===== config.mk =====
export PLATFORM = asap7
export DESIGN_NAME = cmp_arbiter
export DESIGN_NICKNAME = d
export VERILOG_FILES = /design/src/rtl/cmp_arbiter.sv
export SDC_FILE = /design/constraint.sdc
export NUM_CORES = 1
export LEC_CHECK = 0
export ABC_AREA = 1
export BUFFER_PORTS_ARGS = -buffer_cell BUFx2_ASAP7_75t_R
export CORE_MARGIN = 1
export CORE_UTILIZATION = 58
export CORNER = TC
export CTS_BUF_LIST = BUFx4_ASAP7_75t_R BUFx8_ASAP7_75t_R
export CTS_CLUSTER_SIZE = 40
export DETAILED_ROUTE_END_ITERATION = 8
export PLACE_DENSITY = 0.93
export SLEW_MARGIN = 20
export SYNTH_ARGS = -nofsm -noshare
export SYNTH_HDL_FRONTEND = slang
export SYNTH_SLANG_ARGS = --single-unit

===== constraint.sdc =====
# times in ps, capacitances in fF
create_clock -name clk -period 410 [get_ports clk]
set_input_delay 82 -clock clk [delete_from_list [all_inputs] [get_ports clk]]
set_output_delay 82 -clock clk [all_outputs]
set_load 1 [all_outputs]

===== src/rtl/cmp_arbiter.sv =====
// Four requesters share one 4-bit magnitude comparator through an IDLE/CMP/RSP FSM.
// Define CMP_ARB_RR_EN for round-robin arbitration; the default build uses fixed priority (0 highest).
module cmp_arbiter (
    input  logic        clk,
    input  logic        rst,
    input  logic [3:0]  req,
    input  logic [15:0] a_bus,
    input  logic [15:0] b_bus,
    output logic [3:0]  gnt,
    output logic        busy,
    output logic        rsp_valid,
    output logic [1:0]  rsp_id,
    output logic        gt,
    output logic        eq,
    output logic        sm
);

    typedef enum logic [1:0] {
        IDLE = 2'd0,
        CMP  = 2'd1,
        RSP  = 2'd2
    } state_t;

    state_t      state_q, state_d;
    logic [3:0]  gnt_q, gnt_d;
    logic [3:0]  opA_q, opA_d;
    logic [3:0]  opB_q, opB_d;
    logic [1:0]  winId_q, winId_d;
    logic        rspValid_q, rspValid_d;
    logic [1:0]  rspId_q, rspId_d;
    logic        gt_q, gt_d;
    logic        eq_q, eq_d;
    logic        sm_q, sm_d;
    logic [1:0]  winner;

`ifdef CMP_ARB_RR_EN
    logic [1:0]  rrPtr_q, rrPtr_d;
    logic [1:0]  cand;

    // Scan downwards so the candidate closest to rrPtr_q+1 is written last and wins.
    always_comb begin
        winner = 2'd0;
        cand   = 2'd0;
        for (int k = 3; k >= 0; k--) begin
            cand = rrPtr_q + 2'd1 + 2'(k);
            if (req[cand]) begin
                winner = cand;
            end
        end
    end
`else
    always_comb begin
        winner = 2'd0;
        for (int k = 3; k >= 0; k--) begin
            if (req[k]) begin
                winner = 2'(k);
            end
        end
    end
`endif

    always_comb begin
        state_d    = state_q;
        gnt_d      = 4'b0000;
        opA_d      = opA_q;
        opB_d      = opB_q;
        winId_d    = winId_q;
        rspValid_d = 1'b0;
        rspId_d    = rspId_q;
        gt_d       = 1'b0;
        eq_d       = 1'b0;
        sm_d       = 1'b0;
`ifdef CMP_ARB_RR_EN
        rrPtr_d    = rrPtr_q;
`endif
        unique case (state_q)
            IDLE: begin
                if (req != 4'b0000) begin
                    state_d = CMP;
                    gnt_d   = 4'b0001 << winner;
                    opA_d   = a_bus[{winner, 2'b00} +: 4];
                    opB_d   = b_bus[{winner, 2'b00} +: 4];
                    winId_d = winner;
`ifdef CMP_ARB_RR_EN
                    rrPtr_d = winner;
`endif
                end
            end
            CMP: begin
                // The single shared comparator works only on the latched operands.
                state_d    = RSP;
                rspValid_d = 1'b1;
                rspId_d    = winId_q;
                gt_d       = (opA_q > opB_q);
                eq_d       = (opA_q == opB_q);
                sm_d       = (opA_q < opB_q);
            end
            RSP: begin
                state_d = IDLE;
            end
            default: begin
                state_d = IDLE;
            end
        endcase
    end

    always_ff @(posedge clk) begin
        if (rst) begin
            state_q    <= IDLE;
            gnt_q      <= 4'b0000;
            opA_q      <= 4'd0;
            opB_q      <= 4'd0;
            winId_q    <= 2'd0;
            rspValid_q <= 1'b0;
            rspId_q    <= 2'd0;
            gt_q       <= 1'b0;
            eq_q       <= 1'b0;
            sm_q       <= 1'b0;
`ifdef CMP_ARB_RR_EN
            rrPtr_q    <= 2'd3;
`endif
        end else begin
            state_q    <= state_d;
            gnt_q      <= gnt_d;
            opA_q      <= opA_d;
            opB_q      <= opB_d;
            winId_q    <= winId_d;
            rspValid_q <= rspValid_d;
            rspId_q    <= rspId_d;
            gt_q       <= gt_d;
            eq_q       <= eq_d;
            sm_q       <= sm_d;
`ifdef CMP_ARB_RR_EN
            rrPtr_q    <= rrPtr_d;
`endif
        end
    end

    assign gnt       = gnt_q;
    assign busy      = (state_q != IDLE);
    assign rsp_valid = rspValid_q;
    assign rsp_id    = rspId_q;
    assign gt        = gt_q;
    assign eq        = eq_q;
    assign sm        = sm_q;

endmodule


=== After elaboration in Yosys (flattened, before gate mapping) ===
Cells that the tools add are included.

* Shift operators: 3
* Eq/ne operators: 3
* Mux-type cells: 7
* Order comparisons: 2
* Bitwise operators: 3
* Reductions and logical operators: 6

{| class="wikitable"
|+ Operator list
! cell !! count
|-
| 16-bit by 5-bit variable part select with 4-bit output || 2
|-
| 2-bit 2-to-1 mux || 5
|-
| 4-bit == test || 1
|-
| 4-bit greater-than comparator || 1
|-
| 4-bit < comparator || 1
|-
| 2-bit case mux with 2 select lines || 1
|-
| 4-bit nonzero test || 1
|-
| 1-bit by 2-bit left shift with 4-bit output (first input constant) || 1
|-
| 1-bit inverter || 3
|-
| 3-bit OR reduction || 1
|-
| 2-bit by 1-bit == test with 1-bit output (second input constant) || 1
|-
| 2-bit zero test || 1
|-
| 2-bit != test (second input constant) || 1
|-
| 2-bit AND reduction || 1
|-
| 2-bit nonzero test || 1
|-
| 2-bit OR reduction || 1
|-
| 1-bit 2-to-1 mux || 1
|}

* Logic and storage cells: 34
* Output and inout bits: 11
* Register bits after elaboration: 22

=== Logic depth before layout (Yosys ltp) ===
Gate-level depths: netlist of the first run.

* Depth in word-level cells: 5
* Mapped depth: 7
* Mapped depth without buffers: 6

=== Worst setup path before layout of the first run ===
OpenSTA, ideal clock, no wires.

* Path kind: input port to flip-flop
* Start: input req[1]
* End: register opA_q[2]
* Slack: 191.5 ps
* Buffers on the path: 1
* Arrival: 197.9 ps
* Stages on the path: 7
* Setup time: 20.7 ps
* Cells stage by stage: INVx1 OAI21x1 NAND2x2 BUFx6f AND2x2 OAI21x1 OAI21x1

* Word-level cells in the longest chain between the ends: 3
* Elaborated cells between the ends (all ways): 5
* Classes of those cells: 1 x shift; 2 x mux; 2 x reduce/logical

{| class="wikitable"
|+ RTL lines
! element !! RTL line !! text
|-
| start: declaration || 6 || <nowiki>input logic [3:0] req,</nowiki>
|-
| 2-bit 2-to-1 mux (2 in a row) || 55 || <nowiki>if (req[k]) begin</nowiki>
|-
| 16-bit by 5-bit variable part select with 4-bit output || 81 || <nowiki>opA_d = a_bus[{winner, 2'b00} +: 4];</nowiki>
|-
| end signal: assignment || 125 || <nowiki>opA_q <= opA_d;</nowiki>
|-
| end: declaration || 26 || <nowiki>logic [3:0] opA_q, opA_d;</nowiki>
|}

Several ways; a longest one is shown, not always the timed one.
A chain may end at the register's enable or synchronous reset.

=== Final worst setup path of the first run ===
* Start: register state_q[1]
* End: output busy

* Word-level cells in the longest chain between the ends: 1

{| class="wikitable"
|+ RTL lines
! element !! RTL line !! text
|-
| start: declaration || 24 || <nowiki>state_t state_q, state_d;</nowiki>
|-
| start signal: assignment || 123 || <nowiki>state_q <= state_d;</nowiki>
|-
| 2-bit nonzero test || 140 || <nowiki>assign busy = (state_q != IDLE);</nowiki>
|-
| end: declaration || 10 || <nowiki>output logic busy,</nowiki>
|}

No other way between the ends.

==> impl_results.md, run 1 <==
* Result of the run: complete, no violations
* Critical-path cell list: NAND2x2, BUFx2
* Number of global-route vias before repair at 1437
* Initial core utilization at 0.608
* Wire length of the first global-routing pass at 553 um
* Cell accounting for the most synthesized area: DFFHQNx1_ASAP7_75t_R
* Area of all sequential standard cells at approximately 6.4 um^2
* Min Tclk post-route at 243 ps
* GRT overflow at 0
* Setup Total Neg Slack at 0 ps
* Critical Path Source Type: flip-flop
* Synthesized netlist net count at 211
* Clock latency of the later-clocked register in the worst-skew pair at between 50 and 60 ps
* Power density of the placed cells at about 6600 mW/mm^2
* Area of the die at 62.2 um^2
* Total placed instance area at 24.0 um^2
* Critical path data arrival time at 161 ps
* Share of power burned in registers at 0.463
* DR vias at 1380
* Worst path slowest cell: DFFHQNx1_ASAP7_75t_R
* Gate count of the mapped netlist at roughly 170
* Number of search-and-repair iterations in the first detailed-routing pass at 2
* Sw Ratio at 0.322
* Final Total Pwr at 0.162 mW
* Top cells by area, synth: DFFHQNx1_ASAP7_75t_R (32%), OAI21x1_ASAP7_75t_R (22%), NOR2x1_ASAP7_75t_R (8.3%)
* Count of non-filler cells in the finished layout at 262
* I/O pin cnt at 49
* # clock sinks at 22
* P_sw at 0.0522 mW
* Fraction of layout cells with a size suffix above 1 at 0.409
* Final count of negative-setup-slack endpoints at 0
* Yosys top cell area share at 0.319
* ANT nets after route at 0
* Filler Cells Inserted at approximately 190
* Reg2Reg Launch Point: state_q[1]
* Largest stage delay on the critical path at 66 ps
* Worst-margin pin slew at roughly 150 ps
* Pleak at between 15 and 20 nW
* Count of instances resized after the clock tree is built at 0
* Root Driver: BUFx4_ASAP7_75t_R
* Reported max-cap violation count at 0
* Crit Path Category: flip-flop to primary output
* Worst-case register-to-register setup slack at ~190 ps
* Worst slew slack as a fraction of its limit at 0.531
* Number of remaining DRC errors at 0
* Most frequent cells in the layout: BUFx2_ASAP7_75t_R (48), OAI21x1_ASAP7_75t_R (38), INVx1_ASAP7_75t_R (37)
* Maximum number of pins on one net before global-route repair at 36
* CP Buf/Inv Count at 1
* Largest delay contributor family on the critical path: flip-flops
* Average detailed-routed wire length per instance at around 1.2 um
* CTS tree: done
* Fin. max-slew vios at 0
* Worst setup skew after layout at 3.33 ps
* Critical hold path startpoint: rst
* Via count normalized by instance count at 5.27
* Multi-input gate area at between 10 and 15 um^2
* Number of cells traversed by the worst hold path at 2
* Count of standard-cell rows at 21
* Int Power at 0.110 mW
* Cell area after technology mapping at 20.1 um^2
* Gpl congestion at 0.493
* Die width at 7.89 um
* Clk pwr share at 0.211
* Area of all placed cells without fillers at between 20 and 25 um^2
* Setup Buffers After CTS at 0
* Post-synthesis average cell area at ~0.12 um^2
* Final count of hold timing violations at 0
* Core Box Area at 33.1 um^2
* RSZ-0062 raised after global routing: no
* Post-detailed-routing wire length at 305 um
* #FFs+latches synth at 22
* CP Data Required Time at approximately 330 ps
* Worst hold path endpoint: rsp_valid
* Inserted Clock Buffers at 3
* Hold bufs inserted after CTS at 0
* Path depth of the worst reg2reg path at 5
* Hold/Removal Path Class: input pin to flip-flop
* Placed insts at between 200 and 300
* Input/output buffers at 48
* Part of the Yosys area used for sequential elements at 0.319
* Height of the die at 7.89 um
* Post-detailed-placement half-perimeter wirelength at roughly 270 um
* Clock transition at the registers of the reported paths at 25 ps
* Portion of total power attributed to combinational logic at 0.326
* Library cells used by synthesis at 20
* Number of violations reported at the end of detailed-routing iteration 0 at 25
* Worst ir drop on vdd at between 6000 and 7000 uV
* Most frequent standard cell in the layout excluding fill and tap cells: BUFx2_ASAP7_75t_R
* CP endpoint kind: primary output
* Fmax at 4110 MHz
* Max H-tree Level at 1
* CTS Buffer Depth at 2
* Number of diodes at 0
* Final net count at 259
* Finished Core Util at 0.738
* Critical register-to-register path endpoint: gnt[2]
* Total routing usage reported by global routing at 0.0697
* Max Fanout on Critical Path at 2
* Portion of the clock cycle consumed by the worst path in the final layout at 0.593
* Total of warnings raised by yosys at 1
* Area growth from synthesis to final layout at 21.5%
-- routing by layer --
layer	global-route usage	vias up	wire length (um)
M7	0	-	0
M6	0	0	0
M5	0.0317	0	24
M4	0.0396	23	36
M3	0.138	71	133
M2	0.135	674	110
M1	-	612	-
-- worst register-to-register path, delay by kind of cell, from the launching register on --
| family | cells | stage delay (ps) |
|---|---|---|
| compound gates | 1 | 35 |
| flops | 1 | 67 |
| simple gates | 4 | 106 |
-- Yosys cell counts --
library cell          count
AO21x2_ASAP7_75t_R        1
INVx1_ASAP7_75t_R        37
DFFHQNx1_ASAP7_75t_R     22
INVx4_ASAP7_75t_R         1
BUFx12f_ASAP7_75t_R       1
NAND2x2_ASAP7_75t_R       3
AND3x4_ASAP7_75t_R        1
BUFx6f_ASAP7_75t_R        3
OR2x2_ASAP7_75t_R         4
NOR2x1_ASAP7_75t_R       19
AND2x2_ASAP7_75t_R       18
BUFx3_ASAP7_75t_R         1
AOI21x1_ASAP7_75t_R       1
OAI21x1_ASAP7_75t_R      38
MAJx2_ASAP7_75t_R         1
OA211x2_ASAP7_75t_R       2
INVx2_ASAP7_75t_R         3
NOR2x2_ASAP7_75t_R        1
XNOR2x2_ASAP7_75t_R       3
NAND2x1_ASAP7_75t_R      13
-- registers in the layout, indices dropped and copies added (netlist names) --
signal and flops:
rsp_valid 1, eq 1, rsp_id 2, opA_q 4, sm 1, winId_q 2, gnt 4, state_q 2
opB_q 4, gt 1
-- power by group through the flow --
stage               sequential (mW)  clock [mW]  combinational, mW
finish                       0.0751      0.0342             0.0529
global route                 0.0755      0.0365             0.0559
CTS                          0.0752      0.0344             0.0534
detailed placement           0.0778           0             0.0533
global placement             0.0777           0             0.0527
floorplan                    0.0774           0             0.0442
-- final cells by class --
type	instances	share of cell area
Clock buffer	3	0.0125
Clock inverter	1	0.00299
Inverter	41	0.0771
Multi-Input combinational cell	105	0.451
Sequential cell	22	0.263
Tap cell	42	0.0502
Timing Repair Buffer	48	0.143
-- worst max path at each step --
stage          slack (ps)        from  cells past startpoint  endpoint
5_1_grt               159  state_q[1]                      2      busy
3_3_place_gp          124      req[1]                      7  opA_q[0]
4_1_cts               166  state_q[1]                      2      busy
3_5_place_dp          119      req[1]                      7  opA_q[3]
6_report              167  state_q[1]                      2      busy
2_1_floorplan         191      req[1]                      7  opA_q[2]
-- cells by family (layout without fill, tap and decap cells) --
kind of cell,Yosys count,in the layout,share of synthesized area
simple gates,59,59,0.274
buf+inv,46,93,0.133
compound gates,42,42,0.243
flops,22,22,0.319
xor+xnor,3,3,0.0239
fa+ha+maj,1,1,0.00653
-- metrics by stage --
step / worst slack, ps / hold WS, ps
final: 167 / 48.7
after floorplan: 191 / 50.5
after detailed placement: 119 / 52.5
after global routing: 159 / 47.4
after global placement: 124 / 52.2
after CTS: 166 / 49.5
(Power assumes the default switching activity.)
==> run 2, diff against run 1 <==
- CORE_UTILIZATION: 58 -> 48
- PLACE_DENSITY: 0.93 -> 0.83
- clock period: 410 -> 210 ps (I/O delays scaled with it)
==> run 2 against run 1 <==
Setup slack worse by 160 ps. Die area grew 15%. Routed wire length up 4.9%. Largest cell class unchanged. Final area up 4.0%. Highest routed layer unchanged. Critical endpoint unchanged. Clock-buffer cell count up 1. Non-clock buffer count grew 6. Sequential power rose by 96%. Clock power up 130%. Worst hold slack worse by 39 ps. Via count increased by 0.87%.
==> impl_results.md, run 2 (same netlist as run 1, synthesis figures left out) <==
* Hold/Removal Path Class: input pin to flip-flop
* Fmax at 4970 MHz
* Most frequent standard cell in the layout excluding fill and tap cells: BUFx2_ASAP7_75t_R
* Clock latency of the later-clocked register in the worst-skew pair at 52 ps (-2 ps)
* Min Tclk post-route at 201 ps
* Reported max-cap violation count at 0 (unchanged)
* Length of routed wiring on M2 at 112 um (+1.8%)
* Via count normalized by instance count at 5.12 (-2.8%)
* Critical path data arrival time at 159 ps (-2 ps)
* Number of violations reported at the end of detailed-routing iteration 0 at 11 (-56%)
* Number of remaining DRC errors at 0 (unchanged)
* Post-detailed-placement half-perimeter wirelength at 288 um (+6.9%)
* Setup Total Neg Slack at 0 ps (unchanged)
* Input/output buffers at 48 (unchanged)
* Max H-tree Level at 1 (unchanged)
* Area of the die at 71.7 um^2 (+15%)
* Worst slew slack as a fraction of its limit at 0.810 (+0.279)
* Wire length of the first global-routing pass at 570 um (+3.1%)
* Final net count at 265 (+2.3%)
* Initial core utilization at 0.503 (-0.104)
* # clock sinks at 22 (unchanged)
* Worst setup skew after layout at 1.98 ps (-1.35 ps)
* Pleak at 20.9 nW (+7.2%)
* Worst hold-check slack at 10.1 ps (-38.6 ps)
* Hold bufs inserted after CTS at 0 (unchanged)
* Post-detailed-routing wire length at 320 um (+4.9%)
* Fin. max-slew vios at 0 (unchanged)
* M3 Routed Length at 148 um (+11%)
* Core Box Area at 39.9 um^2 (+21%)
* Worst-margin pin slew at 60.7 ps (-89.4 ps)
* CTS Buffer Depth at 2 (unchanged)
* Finished Core Util at 0.636 (-0.102)
* Max Fanout on Critical Path at 2 (unchanged)
* Number of search-and-repair iterations in the first detailed-routing pass at 2 (unchanged)
* Final count of negative-setup-slack endpoints at 0 (unchanged)
* CTS tree: done
* Area growth from synthesis to final layout at 26.3%
* Root Driver: BUFx4_ASAP7_75t_R
* Number of diodes at 0 (unchanged)
* Average detailed-routed wire length per instance at 1.18 um (+1.1%)
* Count of non-filler cells in the finished layout at 272 (+3.8%)
* Power density of the placed cells at 13200 mW/mm^2 (+98%)
* Result of the run: complete, no violations
* GRT overflow at 0 (unchanged)
* Count of instances resized after the clock tree is built at 0 (unchanged)
* Inserted Clock Buffers at 3 (unchanged)
* Clock transition at the registers of the reported paths at 23 ps (-2 ps)
* Most frequent cells in the layout: BUFx2_ASAP7_75t_R (48), OAI21x1_ASAP7_75t_R (38), INVx1_ASAP7_75t_R (37)
* Die width at 8.47 um (+7.4%)
* Filler Cells Inserted at 198 (+4.8%)
* CP Data Required Time at 168 ps (-160 ps)
* DR vias at 1392 (+0.87%)
* Total routing usage reported by global routing at 0.0630 (-0.00669)
* Gpl congestion at 0.517 (+4.8%)
* Worst ir drop on vdd at 4390 uV (-28%)
* Setup Buffers After CTS at 0 (unchanged)
* I/O pin cnt at 49 (unchanged)
* CP endpoint kind: primary output
* Routed length on M4 at 33 um (-8.3%)
* RSZ-0062 raised after global routing: no
* Critical Path Source Type: flip-flop
* Final count of hold timing violations at 0 (unchanged)
* Final Total Pwr at 0.334 mW (+110%)
* Maximum number of pins on one net before global-route repair at 21 (-42%)
* ANT nets after route at 0 (unchanged)
* Crit Path Category: flip-flop to primary output
* Portion of the clock cycle consumed by the worst path in the final layout at 0.958
* Number of global-route vias before repair at 1458 (+1.5%)
* Count of standard-cell rows at 23 (+9.5%)
* Fraction of layout cells with a size suffix above 1 at 0.425 (+0.0157)
* Placed insts at 268 (+3.9%)
* Height of the die at 8.47 um (+7.4%)
run 2: worst paths after layout:
kind         slack, ps         end  depth (start not counted)  startpoint
min                 10   rsp_valid                          2         rst
min reg2reg         52  winId_q[0]                          1  winId_q[0]
max reg2reg         16    opA_q[2]                          6  state_q[1]
max                  9        busy                          2  state_q[1]
run 2: cell type report:
| class | instances | area (um^2) | area share |
|---|---|---|---|
| multi-input cells | 105 | 11.0 | 0.434 |
| flip-flops and latches | 22 | 6.42 | 0.253 |
| repair buffers | 54 | 4.26 | 0.168 |
| inverters | 41 | 1.88 | 0.0741 |
| well taps | 46 | 1.34 | 0.0528 |
| clock buffers | 4 | 0.481 | 0.0190 |
run 2: layer usage:
layer	vias up	track usage	share of wire
M1	624	-	-
M2	681	0.124	0.35
M4	26	0.0324	0.10
M7	-	0	0
M3	61	0.122	0.46
M5	0	0.0328	0.078
M6	0	0	0
run 2: per-stage QoR:
step	worst slack [ps]	area (um^2)
final	8.86	25.4
after global routing	2.27	25.4
after CTS	7.04	25.4
after detailed placement	4.69	24.9
after global placement	7.41	24.9
after floorplan	18.0	20.1
run 2: power breakdown:
| group | switching (mW) | leakage [nW] | internal, mW | total [mW] |
|---|---|---|---|---|
| combinational | 0.0571 | 15.4 | 0.0518 | 0.109 |
| sequential | 0.00725 | 4.93 | 0.139 | 0.147 |
| clock | 0.0367 | 0.597 | 0.0418 | 0.0786 |
| total | 0.101 | 20.9 | 0.233 | 0.334 |
run 2: critical path, stage by stage (launching register included):
cell and delay, ps:
DFFHQNx1_ASAP7_75t_R 65, NAND2x2_ASAP7_75t_R 21, BUFx2_ASAP7_75t_R 22
